--- src/rtl/legv8_pkg.sv ---
// legv8_pkg: LEGv8 instruction kinds, opcodes, immediate ranges and loader states
package legv8_pkg;
  typedef enum logic [3:0] {
    K_LDUR = 4'd0, K_STUR, K_ADD, K_SUB, K_AND, K_ORR, K_ADDI, K_CBZ, K_CBNZ
  } instr_kind_e;
  typedef enum logic [1:0] {S_IDLE, S_LOAD, S_DONE} load_state_e;
  localparam logic [10:0] OP_LDUR = 11'b11111000010;
  localparam logic [10:0] OP_STUR = 11'b11111000000;
  localparam logic [10:0] OP_ADD  = 11'b10001011000;
  localparam logic [10:0] OP_SUB  = 11'b11001011000;
  localparam logic [10:0] OP_AND  = 11'b10001010000;
  localparam logic [10:0] OP_ORR  = 11'b10101010000;
  localparam logic [9:0]  OP_ADDI = 10'b1001000100;
  localparam logic [7:0]  OP_CBZ  = 8'b10110100;
  localparam logic [7:0]  OP_CBNZ = 8'b10110101;
  localparam int LDST_IMM_MIN = -256;
  localparam int LDST_IMM_MAX = 255;
  localparam int ADDI_IMM_MIN = 0;
  localparam int ADDI_IMM_MAX = 4095;
  localparam int CB_IMM_MIN   = -262144;
  localparam int CB_IMM_MAX   = 262143;
  function automatic logic in_range(input logic [19:0] imm, input int lo, input int hi);
    int v;
    v = int'($signed(imm));
    return (v >= lo) && (v <= hi);
  endfunction
endpackage

--- src/rtl/instr_packer.sv ---
// instr_packer: combinational packing of symbolic LEGv8 fields into a 32-bit word plus legality
module instr_packer
  import legv8_pkg::*;
(
  input  logic [3:0]  kind,
  input  logic [4:0]  rd,
  input  logic [4:0]  rn,
  input  logic [4:0]  rm,
  input  logic [19:0] imm,
  output logic [31:0] word,
  output logic        legal
);
  // pick the field layout for the kind and range-check its immediate
  always_comb begin
    word  = '0;
    legal = 1'b0;
    case (kind)
      K_LDUR: begin word = {OP_LDUR, imm[8:0], 2'b00, rn, rd}; legal = in_range(imm, LDST_IMM_MIN, LDST_IMM_MAX); end
      K_STUR: begin word = {OP_STUR, imm[8:0], 2'b00, rn, rd}; legal = in_range(imm, LDST_IMM_MIN, LDST_IMM_MAX); end
      K_ADD:  begin word = {OP_ADD, rm, 6'b0, rn, rd}; legal = 1'b1; end
      K_SUB:  begin word = {OP_SUB, rm, 6'b0, rn, rd}; legal = 1'b1; end
      K_AND:  begin word = {OP_AND, rm, 6'b0, rn, rd}; legal = 1'b1; end
      K_ORR:  begin word = {OP_ORR, rm, 6'b0, rn, rd}; legal = 1'b1; end
      K_ADDI: begin word = {OP_ADDI, imm[11:0], rn, rd}; legal = in_range(imm, ADDI_IMM_MIN, ADDI_IMM_MAX); end
      K_CBZ:  begin word = {OP_CBZ, imm[18:0], rd}; legal = in_range(imm, CB_IMM_MIN, CB_IMM_MAX); end
      K_CBNZ: begin word = {OP_CBNZ, imm[18:0], rd}; legal = in_range(imm, CB_IMM_MIN, CB_IMM_MAX); end
      default: begin word = '0; legal = 1'b0; end
    endcase
  end
endmodule

--- src/rtl/instr_encoder_loader.sv ---
// instr_encoder_loader: encodes a stream of symbolic instructions and writes them sequentially into instruction memory; ENC_CHECKSUM_EN adds an XOR signature output csum
module instr_encoder_loader
  import legv8_pkg::*;
#(
  parameter int ADDR_W    = 6,
  parameter int BASE_ADDR = 0
) (
  input  logic              clk,
  input  logic              reset,
  input  logic              start,
  input  logic              in_valid,
  output logic              in_ready,
  input  logic [3:0]        in_kind,
  input  logic [4:0]        in_rd,
  input  logic [4:0]        in_rn,
  input  logic [4:0]        in_rm,
  input  logic [19:0]       in_imm,
  input  logic              in_last,
  output logic              imem_we,
  output logic [ADDR_W-1:0] imem_waddr,
  output logic [31:0]       imem_wdata,
  output logic [ADDR_W:0]   count,
  output logic              done,
  output logic              err
`ifdef ENC_CHECKSUM_EN
  ,
  output logic [31:0]       csum
`endif
);
  load_state_e       state_q, state_d;
  logic [ADDR_W-1:0] ptr_q, ptr_d, waddr_q, waddr_d;
  logic [31:0]       wdata_q, wdata_d, word;
  logic [ADDR_W:0]   count_q, count_d;
  logic              ready_q, ready_d, we_q, we_d, done_q, done_d, err_q, err_d;
  logic              legal, accept;

  instr_packer u_packer (
    .kind  (in_kind),
    .rd    (in_rd),
    .rn    (in_rn),
    .rm    (in_rm),
    .imm   (in_imm),
    .word  (word),
    .legal (legal)
  );

  assign accept     = in_valid & ready_q;
  assign in_ready   = ready_q;
  assign imem_we    = we_q;
  assign imem_waddr = waddr_q;
  assign imem_wdata = wdata_q;
  assign count      = count_q;
  assign done       = done_q;
  assign err        = err_q;

  // next-state: start restarts and drops any same-cycle request; legal accepts produce one write, the top address or in_last ends the load
  always_comb begin
    state_d = state_q;
    ptr_d   = ptr_q;
    waddr_d = waddr_q;
    wdata_d = wdata_q;
    we_d    = 1'b0;
    err_d   = err_q;
    count_d = we_q ? count_q + (ADDR_W+1)'(1) : count_q;
    if (start) begin
      state_d = S_LOAD;
      ptr_d   = ADDR_W'(BASE_ADDR);
      waddr_d = ADDR_W'(BASE_ADDR);
      count_d = '0;
      err_d   = 1'b0;
    end else if (accept) begin
      we_d  = legal;
      err_d = err_q | ~legal;
      if (legal) begin
        waddr_d = ptr_q;
        wdata_d = word;
        ptr_d   = ptr_q + ADDR_W'(1);
      end
      if (in_last | (legal & (&ptr_q))) state_d = S_DONE;
    end
    ready_d = state_d == S_LOAD;
    done_d  = state_d == S_DONE;
  end

  // state and registered outputs
  always_ff @(posedge clk or posedge reset) begin
    if (reset) begin
      state_q <= S_IDLE;
      ptr_q   <= ADDR_W'(BASE_ADDR);
      waddr_q <= ADDR_W'(BASE_ADDR);
      wdata_q <= '0;
      we_q    <= 1'b0;
      ready_q <= 1'b0;
      done_q  <= 1'b0;
      err_q   <= 1'b0;
      count_q <= '0;
    end else begin
      state_q <= state_d;
      ptr_q   <= ptr_d;
      waddr_q <= waddr_d;
      wdata_q <= wdata_d;
      we_q    <= we_d;
      ready_q <= ready_d;
      done_q  <= done_d;
      err_q   <= err_d;
      count_q <= count_d;
    end
  end

`ifdef ENC_CHECKSUM_EN
  logic [31:0] csum_q, csum_d;
  assign csum = csum_q;
  // fold each presented word into the signature on the edge that ends its write cycle
  always_comb csum_d = start ? '0 : we_q ? csum_q ^ wdata_q : csum_q;
  // signature register
  always_ff @(posedge clk or posedge reset) begin
    if (reset) csum_q <= '0;
    else csum_q <= csum_d;
  end
`endif
endmodule

--- config.mk ---
export PLATFORM = asap7
export DESIGN_NAME = instr_encoder_loader
export DESIGN_NICKNAME = d
export VERILOG_FILES = /design/src/rtl/legv8_pkg.sv /design/src/rtl/instr_packer.sv /design/src/rtl/instr_encoder_loader.sv
export SDC_FILE = /design/constraint.sdc
export NUM_CORES = 1
export LEC_CHECK = 0
export ABC_AREA = 1
export BUFFER_PORTS_ARGS = -buffer_cell BUFx2_ASAP7_75t_R
export CELL_PAD_IN_SITES_DETAIL_PLACEMENT = 2
export CELL_PAD_IN_SITES_GLOBAL_PLACEMENT = 2
export CORE_MARGIN = 1
export CORE_UTILIZATION = 38
export CORNER = TC
export CTS_CLUSTER_SIZE = 8
export DETAILED_ROUTE_END_ITERATION = 6
export PLACE_DENSITY_LB_ADDON = 0.05
export SYNTH_ARGS = -nofsm -noshare
export SYNTH_HDL_FRONTEND = slang
export SYNTH_SLANG_ARGS = --single-unit
--- constraint.sdc ---
# times in ps, capacitances in fF
create_clock -name clk -period 620 [get_ports clk]
set_input_delay 124 -clock clk [delete_from_list [all_inputs] [get_ports clk]]
set_output_delay 124 -clock clk [all_outputs]
set_load 2 [all_outputs]
# Word level (Yosys, flattened, before mapping)
# Cells that the tools add are included.
totals:
  regBits: 57
  input_bits: 44
  output_inout_bits: 49
  elab_cells: 63
classes:
  add_sub_neg: 2
  order_cmp: 6
  n_eq_ne: 10
  mux: 17
  bitwise_logic: 6
  n_reduce_logical: 13
op_table:
  columns: ["operator", "n"]
  rows:
  - ["$pmux W32 S9", 1]
  - ["$mux W6", 6]
  - ["$ge A20 B1 Y1 const B", 1]
  - ["$ge A20 B19 Y1 const B", 1]
  - ["$ge A20 B9 Y1 const B", 1]
  - ["$le A20 B13 Y1 const B", 1]
  - ["$le A20 B19 Y1 const B", 1]
  - ["$le A20 B9 Y1 const B", 1]
  - ["$eq A4 B3 Y1 const B", 4]
  - ["$mux W7", 2]
  - ["$eq A4 B2 Y1 const B", 2]
  - ["$add A7 B1 Y7 const B", 1]
  - ["$add A6 B1 Y6 const B", 1]
  - ["$mux W2", 3]
  - ["$reduce_and A6 Y1", 1]
  - ["$reduce_bool A2 Y1", 3]
  - ["$eq A4 B1 Y1 const B", 1]
  - ["$eq A4 B4 Y1 const B", 1]
  - ["$logic_not A4 Y1", 1]
  - ["$mux W1", 4]
  - ["$pmux W1 S4", 1]
  - ["$reduce_or A2 Y1", 2]
  - ["$reduce_or A4 Y1", 1]
  - ["$logic_and A1 B1 Y1", 3]
  - ["7 further kinds", 10]

# Longest topological paths before layout
# Gate-level depths: netlist (run 1).
depth:
  depth_word: 9
  depth_mapped: 13
  ltp_nobuf: 11

# Modules after synthesis
# Synthesis (run 1) repeated with hierarchy kept, for this count alone.
hier_totals:
  cells_unflattened: 381
  area_unflattened_um2: 50.578
modules_own_cells:
  columns: ["module", "n_inst", "cells_each", "area_each_um2", "seq_area_each_um2"]
  rows:
  - ["instr_encoder_loader", 1, 251, 38.302, 21.608]
  - ["instr_packer", 1, 130, 12.276, 0.000]

# Least setup slack after synthesis (run 1)
# Ideal clock, no wire load.
synth_timing:
  kind: "input to register"
  start: "input in_kind[1]"
  end: "register wdata_q[0] (netlist: imem_wdata[0])"
  setup_time_ps: 26.9
  t_arrival_ps: 348.2
  required_time_ps: 593.1
  path_slack_ps: 244.9
  path_stages: 13
  path_buffers: 2
  cell_sequence: "BUFx6f -> INVx4 -> NAND2x2 -> NOR2x2 -> NOR2x1 -> OAI21x1 -> NOR2x1 -> AOI21x1 -> NAND2x2 -> INVx3 -> BUFx6f -> NAND2x2 -> OAI21x1"
synth_between:
  elab_chain_len: 4
  elab_cells_between_ends: 15
  cone_classes: "eq/ne: 8; mux: 2; reduce/logical: 5"
synth_lines:
  columns: ["element", "line_no", "rtl"]
  rows:
  - ["from (decl)", "instr_encoder_loader.sv:13", "input logic [3:0] in_kind,"]
  - ["$eq A4 B2 Y1 (tied with other cells)", "instr_packer.sv:17", "case (kind)"]
  - ["$reduce_or A4 Y1 (no line) / $reduce_or A2 Y1 (equally long branches)", null, null]
  - ["$pmux W1 S4", "instr_packer.sv:17", null]
  - ["$reduce_and A3 Y1 (no line)", null, null]
  - ["to (signal assigned)", "instr_encoder_loader.sv:101", "wdata_q <= wdata_d;"]
  - ["to (decl)", "instr_encoder_loader.sv:32", "logic [31:0] wdata_q, wdata_d, word;"]
# Several ways; a longest one is shown, not always the timed one.
# A chain may end at the register's enable or synchronous reset.

# Worst setup path after layout (run 1)
layout_timing:
  start: "input in_kind[3]"
  end: "register wdata_q[25] (netlist: imem_wdata[25])"
# The elaborated chain is that of the path after synthesis.

==> results.md, run 1 <==
- STA classifies the critical path startpoint as a primary input.
- The H-tree generated during clock tree synthesis spans 3 levels.
- The biggest area contributor in the post-synthesis netlist is DFFASRHQNx1_ASAP7_75t_R.
- The number of nets at the end of the flow is 538.
- At the later pin of the worst-skew pair, clock insertion delay measures 62 ps.
- For this design the ratio of total power to cell area is ~5000 nW/um2.
- The number of global-route vias before repair came to roughly 3600.
- The number of max-slew violations in the final report is 0.
- The netlist area before placement is roughly 48 um2.
- After global routing the overflow that remains totals 0.
- The number of iterations in the first detailed-routing pass is 4.
- Among all flip-flop cells after synthesis, the most frequent one is DFFASRHQNx1_ASAP7_75t_R.
- The number of hold violations in the final report is 0.
- The core region is 123.7 um2.
- The via count of the routed design is around 3500.
- The routed length on M2 is 412 um.
- The cell with the biggest individual delay on the critical path is NAND2x2_ASAP7_75t_R.
- The maximum resistive drop on vdd is approximately 2.3 mV.
- The floorplan row count is 41.
- The layout filler cell count is 877.
- Derived from the worst setup path, the maximum achievable clock frequency is approximately 2.3 GHz.
- For the pin with the worst max-slew slack, the measured transition is between 200 and 300 ps.
- The number of cell instances on the worst register-to-register path is 8.
- The initial utilization of the core area, before any placement, comes to 0.3874.
- After the flow finishes, the layout carries non-filler instances totaling about 580.
- The number of clock buffers added by TritonCTS is 9.
- Using the TritonRoute via totals, the vias-per-cell ratio works out to around 6.0.
- The headroom to the max-slew limit is 0.1377.
- After detailed placement, the design holds a cell count of roughly 570.
- The synthesized area per cell is 0.1378 um2.
- By instance count, the cell type seen most on the critical path is NOR2x1_ASAP7_75t_R.
- The first routing iteration left 72 violations.
- The CTS clock-pin slew for the worst setup and hold paths is between 20 and 25 ps.
- In this run the vertical extent of the chip is approximately 13 um.
- The worst path meets setup with 190.1 ps of slack.
- The routed length per placed instance is roughly 1.8 um.
- The M3 layer wire length in the routed design is 532 um.
- Synthesis instantiated 32 different standard cells from the library.
- Prior to clock tree synthesis, the placed netlist has a worst setup slack of approximately 120 ps.
- The share of the cycle needed by the critical path after routing is 0.6934.
- The maximum number of pins on one net before global-route repair is 58.
- The die extent in x is 13.23 um.
- On the worst path, the slowest cell contributes a delay of around 60 ps.
- The cell at the root of the clock tree is BUFx4_ASAP7_75t_R.
- In this run, post-CTS repair resized a total of 0 instances.
- The CTS tree is built.
- The area enclosed by the die boundary is 175.1 um2.
- The maximum fanout count along the critical path is 18.
- The type of the worst setup path is primary input to register.
- The first global-routing pass estimated 1747 um of wire.
- The post-detailed-route DRC marker count is 0.
- The share of flip-flops with an asynchronous set or reset after synthesis is 1.000.
- The arrival time of data at the critical path endpoint is approximately 470 ps.
- Overall power consumption after layout is estimated at 292.3 uW.
- The data required time of the critical path is between 600 and 700 ps.
- Setup repair after global routing left no endpoint under its margin.
- 0 antenna diodes ended up in the layout.
- For the final routed database, the setup TNS stands at 0 ps.
- The combined flip-flop and latch cell area is 21.61 um2.
- Counting every instance in the synthesized netlist gives approximately 350.
- The post-route worst hold slack is ~56 ps.
- The share of synthesized area in the top cell type comes to 0.4507.
- Of the synthesized area, sequential elements account for 0.4507.
- The number of placed I/O pins is 93.
- The clock arrives with between 4 and 5 ps of skew.
- The synthesis-to-finish area growth is 25.46%.
- The synthesized design contains 57 register bits.
- At the end of routability-driven placement, the weighted congestion stood at between 0.5 and 0.6.
- The routed wire length is 1070 um.
- The post-CTS setup buffer count is 0.
- The flow ran to the end, and the final reports show no timing, DRC or antenna violations.
- The residual antenna-violating net count after detailed routing is 0.
- Across every metal layer, demand over resource in global routing totals 0.07769.
- In the final layout, the share of cells above drive strength 1 is 0.2986.
- Ranked by total cell area, the synthesized netlist is headed by DFFASRHQNx1_ASAP7_75t_R 45%, NAND2x1_ASAP7_75t_R 6.9%, NOR2x1_ASAP7_75t_R 6.4%, INVx1_ASAP7_75t_R 6.2%, OAI21x1_ASAP7_75t_R 4.1%.
- Buffers placed on the I/O ports in this run total 92.
- The worst setup path is captured at a register.
- Detailed routing placed a total of approximately 70 um of wire on M4.
- In this run the static leakage power is 40.72 nW.
- The half-perimeter wire length after placement is ~850 um.
- Subtracting the final worst setup slack from the clock period gives ~430 ps.
- The count of maximum capacitance violations is 0.
- The type of the worst min-delay path is register to register.
- The multi-input logic area is roughly 22 um2.
- The instance count along the most critical hold path is 1.
- The final count of negative-setup-slack endpoints is 0.
- The number of hold-repair buffers added at the cts stage is 0.
- For this design, the sink count on the clock tree is 57.
- The longest clock path from root to sink contains 2 buffers.
- For this run, the number of Yosys warnings is 1.
- The signal on the critical path passes through BUFx2 > INVx2 > NAND2x2 > NOR2x1 > AND2x2 > NOR2x1 > AOI21x1 > NAND2x2 > BUFx3 > NOR2x1 > AOI21x1.
==> sequential cells by signal (all words and copies together) (netlist names) <==
signal,count
imem_wdata,32
err,1
ptr_q,6
imem_we,1
in_ready,1
count,7
state_q,2
imem_waddr,6
done,1
==> path summary, 6_finish.rpt <==
path | startpoint | endpoint | slack [ps]
setup / recovery | in_kind[3] | imem_wdata[25] | 190
hold / removal | imem_waddr[1] | imem_waddr[1] | 56
setup reg to reg | in_ready | imem_wdata[30] | 303
hold reg to reg | imem_waddr[1] | imem_waddr[1] | 56
max in group asynchronous | reset | imem_wdata[14] | 441
min in group asynchronous | reset | imem_waddr[0] | 110
==> metal layers <==
metal	vias to the layer above	global-route usage	part of all wire
M1	1351	-	-
M2	1927	0.1658	0.39
M3	164	0.1562	0.50
M4	57	0.02429	0.065
M5	0	0.03590	0.050
M6	0	0	0
M7	-	0	0
==> area by class of cell <==
| class | count | share of cell area |
|---|---|---|
| multi-input combinational | 203 | 0.3595 |
| sequential | 57 | 0.3593 |
| timing repair buffer | 94 | 0.1154 |
| inverter | 72 | 0.05430 |
| tie | 57 | 0.04145 |
| tap | 82 | 0.03976 |
| clock buffer | 13 | 0.02618 |
| clock inverter | 3 | 0.004121 |
==> per-stage QoR <==
stage | util | instance area [um2]
2_1_floorplan | - | 50.39
3_3_place_gp | 0.4713 | 58.32
3_5_place_dp | 0.4713 | 58.32
4_1_cts | 0.4860 | 60.14
5_1_grt | 0.4860 | 60.14
6_report | 0.4860 | 60.14
==> layout by cell type (no fill, tap or decap) <==
master / n
OA211x2_ASAP7_75t_R: 1
OR4x1_ASAP7_75t_R: 1
BUFx6f_ASAP7_75t_R: 1
INVx3_ASAP7_75t_R: 2
AO32x1_ASAP7_75t_R: 6
TIEHIx1_ASAP7_75t_R: 57
NOR2x2_ASAP7_75t_R: 1
NAND3x1_ASAP7_75t_R: 2
AO221x1_ASAP7_75t_R: 3
AOI21x1_ASAP7_75t_R: 9
OA21x2_ASAP7_75t_R: 12
AND2x2_ASAP7_75t_R: 8
NOR2x1_ASAP7_75t_R: 35
INVx1_ASAP7_75t_R: 67
BUFx10_ASAP7_75t_R: 2
OAI22x1_ASAP7_75t_R: 10
OR2x2_ASAP7_75t_R: 2
BUFx4_ASAP7_75t_R: 9
NOR3x1_ASAP7_75t_R: 1
NAND2x2_ASAP7_75t_R: 7
OAI21x1_ASAP7_75t_R: 17
XOR2x2_ASAP7_75t_R: 3
DFFASRHQNx1_ASAP7_75t_R: 57
BUFx3_ASAP7_75t_R: 1
AOI221x1_ASAP7_75t_R: 5
AND3x1_ASAP7_75t_R: 11
BUFx2_ASAP7_75t_R: 93
BUFx8_ASAP7_75t_R: 1
AO21x1_ASAP7_75t_R: 19
INVx2_ASAP7_75t_R: 3
OR3x1_ASAP7_75t_R: 4
AOI22x1_ASAP7_75t_R: 8
NAND2x1_ASAP7_75t_R: 38
INVx4_ASAP7_75t_R: 3
==> report_power, final <==
group	total [mW]	switching, mW	internal [mW]	leakage (nW)
logic	0.0894	0.0504	0.0390	29.4
clock network	0.0902	0.0418	0.0484	2.28
registers	0.113	0.0101	0.103	9.04
total	0.292	0.102	0.190	40.7
==> synthesized netlist by cell type, types with 2 or more instances <==
| cell type | n |
|---|---|
| INVx1_ASAP7_75t_R | 68 |
| DFFASRHQNx1_ASAP7_75t_R | 57 |
| AND2x2_ASAP7_75t_R | 8 |
| XOR2x2_ASAP7_75t_R | 3 |
| NAND3x1_ASAP7_75t_R | 2 |
| INVx2_ASAP7_75t_R | 2 |
| AO21x1_ASAP7_75t_R | 19 |
| AO32x1_ASAP7_75t_R | 6 |
| AND3x1_ASAP7_75t_R | 11 |
| OA21x2_ASAP7_75t_R | 12 |
| BUFx6f_ASAP7_75t_R | 3 |
| BUFx3_ASAP7_75t_R | 4 |
| OAI21x1_ASAP7_75t_R | 17 |
| OR3x1_ASAP7_75t_R | 4 |
| NOR2x1_ASAP7_75t_R | 35 |
| BUFx2_ASAP7_75t_R | 7 |
| OR2x2_ASAP7_75t_R | 2 |
| AOI221x1_ASAP7_75t_R | 5 |
| NAND2x1_ASAP7_75t_R | 38 |
| OAI22x1_ASAP7_75t_R | 10 |
| AO221x1_ASAP7_75t_R | 3 |
| AOI21x1_ASAP7_75t_R | 9 |
| AOI22x1_ASAP7_75t_R | 8 |
| NAND2x2_ASAP7_75t_R | 7 |
==> logic make-up after synthesis <==
kind of cell,after synthesis,share of synthesized area
simple gates,110,0.2153
compound gates,90,0.2257
buf+inv,87,0.09732
flops,57,0.4507
xor+xnor,3,0.01004
other cells,1,0.0009124
==> critical path, delay by kind of cell <==
family | cells | cell delay, ps
simple gates | 6 | 213
buf+inv | 3 | 84
compound gates | 2 | 42
No activity file was read; power rests on OpenSTA's default activity.
==> run 2, diff against run 1 <==
Settings changed: CORE_UTILIZATION 38 to 32.
Clock period 620 ps to 370 ps, I/O delays scaled along.
==> run 2 against run 1 <==
Effect of this change: clock skew down 0.64 ps; clock power rose by 69%; die area is 16% higher; first-iteration DRC count shrank 17%; routed wire length is 2.4% higher; register-to-register slack got worse by 210 ps; via count down 0.29%; worst setup slack worse by 110 ps.
==> results.md, run 2 (same netlist as run 1, synthesis figures left out) <==
- The total clock buffers created by CTS came to 9 (unchanged).
- The ratio of routed vias to standard cells is 5.844 (-3.0%).
- The sequential power share is 0.383 (-0.003).
- The via count of the routed design came to 3489 (-0.29%).
- The layer carrying the most global-route usage is M2.
- The clock latency of the later-clocked register in the worst-skew pair is 61 ps (about the same).
- The data required time of the critical path is 410 ps (-251 ps).
- The number of hold-repair buffers added at the cts stage is 0 (unchanged).
- The global router's overall resource usage came to 0.07138 (-0.006316).
- The library cell used most frequently in the layout, excluding fill and tap cells, is BUFx2_ASAP7_75t_R.
- The number of placed I/O pins came to 93 (unchanged).
- The number of iterations in the first detailed-routing pass is 4 (unchanged).
- The level count of the clock H-tree is 3 (unchanged).
- The type of element capturing the critical path is a register.
- The half-perimeter wire length after placement came to 905.6 um (+7.1%).
- The post-placement worst setup slack was 13.43 ps (-110.0 ps).
- The initial standard-cell utilization of the core is 0.3233 (-0.06411).
- The flip-flop count of the largest register after layout is 32 (unchanged).
- The number of max-slew violations in the final report came to 0 (unchanged).
- The post-detailed-route DRC marker count is 0 (unchanged).
- The internal power is 326.8 uW (+72%).
- The post-route setup TNS was 0 ps (unchanged).
- The top cell types in the final layout, fill and taps aside, are 94 x BUFx2_ASAP7_75t_R, 67 x INVx1_ASAP7_75t_R, 57 x DFFASRHQNx1_ASAP7_75t_R, 57 x TIEHIx1_ASAP7_75t_R, 38 x NAND2x1_ASAP7_75t_R.
- The transition at the pin with the smallest max-transition slack is 189.2 ps (-86.72 ps).
- The wire length of the first global-routing pass was 1784 um (+2.1%).
- The area of all placed cells without fillers is 61.24 um2 (+1.8%).
- The clock share of power is 0.309 (about the same).
- The largest clock skew in the final design is 3.619 ps (-0.6445 ps).
- The part of the power in combinational logic is 0.307 (about the same).
- The maximum number of pins on one net before global-route repair is 39 (-33%).
- The number of clock sinks came to 57 (unchanged).
- The core region area is 148.3 um2 (+20%).
- The number of instances resized during post-cts repair is 0 (unchanged).
- The count of maximum capacitance violations is 0 (unchanged).
- The multi-input logic area is 21.62 um2 (unchanged).
- The routed wire length is 1096 um (+2.4%).
- The worst path setup slack after routing is 83.20 ps (-106.9 ps).
- The area enclosed by the die boundary was 202.7 um2 (+16%).
- The net switching power is 165.3 uW (+62%).
- The post-CTS setup buffer count is 0 (unchanged).
- The die extent in x is 14.24 um (+7.6%).
- The number of hold violations in the final report came to 0 (unchanged).
- The maximum fanout count along the critical path was 27 (+9).
- The maximum resistive drop on vdd was 1.590 mV (-32%).
- The number of placed instances, taps included is 581 (+2.8%).
- The static power due to leakage is 42.25 nW (+3.8%).
- The area growth from synthesis to layout is 27.74%.
- The worst setup path is launched from a primary input.
- The timing-limited maximum frequency is roughly 3.5 GHz.
- The CTS clock-pin slew for the worst setup and hold paths came to 19 ps (-2 ps).
- The worst hold path belongs to the class primary input to register.
- The root buffer cell chosen for the clock tree is BUFx4_ASAP7_75t_R.
- The M4 usage is 0.03135 (+0.007064).
- The aggregate global routing overflow was 0 (unchanged).
- The final count of negative-setup-slack endpoints is 0 (unchanged).
- The number of buffers on the longest clock path is 2 (unchanged).
- The number of nets at the end of the flow is 546 (+1.5%).
- The combined flip-flop and latch cell area is 21.61 um2 (unchanged).
- The type of the worst setup path is primary input to register.
- The count of placed standard cells in the final layout, fillers left out was 597 (+2.8%).
- The CTS tree is built.
- The number of diodes came to 0 (unchanged).
- The headroom to the max-slew limit is 0.4087 (+0.2710).
- For the finished layout, the period the worst path requires is about 290 ps.
- The floorplan row count is 45 (+9.8%).
- The routed length per placed instance came to 1.836 um (-0.32%).
- The count of input and output buffers came to 92 (unchanged).
- Setup repair after global routing left no endpoint under its margin.
- The die extent in y came to 14.24 um (+7.6%).
- The residual antenna-violating net count after detailed routing is 0 (unchanged).
- The flow ran to the end, and the final reports show no timing, DRC or antenna violations.
- The number of global-route vias before repair came to 3606 (+0.055%).
- The number of design-rule violations left by the first detailed-router iteration came to 60 (-17%).
- The power density of the placed cells is 8037 nW/um2 (+65%).
- The M2 global-route usage came to 0.1488 (-0.01698).
- Of the available clock period, the critical path in the final layout requires 0.7751.
- The share of total power consumed by net switching was 0.3358 (-0.01404).
- The weighted congestion at the end of routability-driven global placement came to 0.5247 (+0.23%).
- The arrival time of data at the critical path endpoint is 327 ps (-144 ps).
- The routing usage on M3 is 0.1413 (-0.01491).
- The fraction of layout instances using a drive strength above 1 is 0.3097 (+0.01107).
- The placed instance area was 59.37 um2 (+1.8%).
- The layout filler cell count was 983 (+12%).
-- run 2: cell types whose count changed in the layout (fill, tap and decap cells not counted), sizes merged --
cell | before | now
INV | 75 | 73
BUF | 107 | 117
-- run 2: path summary, 6_finish.rpt --
| check | startpoint | slack, ps | depth (start not counted) | endpoint |
|---|---|---|---|---|
| max | in_kind[1] | 83 | 12 | imem_wdata[25] |
| min | in_rd[1] | 33 | 3 | imem_wdata[1] |
| max reg2reg | ptr_q[0] | 93 | 7 | done |
| min in group asynchronous | reset | 43 | 2 | count[2] |
| max in group asynchronous | reset | 222 | 3 | imem_wdata[4] |
| min reg2reg | imem_waddr[4] | 56 | 1 | imem_waddr[4] |
-- run 2: final cells by class --
cell class / count / area share
clock buffers: 15 / 0.02929
inverters: 72 / 0.05333
repair buffers: 102 / 0.1267
multi-input cells: 203 / 0.3531
flip-flops and latches: 57 / 0.3529
tie cells: 57 / 0.04071
clock inverters: 1 / 0.001190
well taps: 90 / 0.04286
-- run 2: critical path, cell delays in order --
cell and delay [ps]:
BUFx2_ASAP7_75t_R 29, INVx4_ASAP7_75t_R 20, NAND2x2_ASAP7_75t_R 18, NOR2x2_ASAP7_75t_R 14, NOR2x1_ASAP7_75t_R 21, OAI21x1_ASAP7_75t_R 14, NOR2x1_ASAP7_75t_R 15, AOI21x1_ASAP7_75t_R 18
NAND2x2_ASAP7_75t_R 24, BUFx6f_ASAP7_75t_R 37, NOR2x1_ASAP7_75t_R 22, AOI21x1_ASAP7_75t_R 16
-- run 2: power groups by stage --
| stage | clock [mW] | sequential, mW | combinational, mW |
|---|---|---|---|
| floorplan | 0 | 0.190 | 0.101 |
| global placement | 0 | 0.192 | 0.153 |
| detailed placement | 0 | 0.193 | 0.154 |
| CTS | 0.156 | 0.189 | 0.154 |
| global route | 0.163 | 0.190 | 0.161 |
| finish | 0.152 | 0.189 | 0.151 |
-- run 2: per-stage QoR --
| step | utilization | total power [mW] | hold WS (ps) |
|---|---|---|---|
| after floorplan | - | 0.2910 | 53.90 |
| after global placement | 0.4004 | 0.3452 | 55.86 |
| after detailed placement | 0.4004 | 0.3470 | 55.93 |
| final | 0.4130 | 0.4921 | 32.97 |
| after global routing | 0.4130 | 0.5150 | 27.46 |
| after CTS | 0.4130 | 0.4995 | 29.88 |
-- run 2: per-layer routing --
metal / share of wire / routed length [um] / vias to the layer above
M7: 0 / 0 / -
M6: 0 / 0 / 0
M5: 0.045 / 49 / 2
M4: 0.081 / 89 / 52
M3: 0.49 / 536 / 132
M2: 0.38 / 419 / 1936
M1: - / - / 1367
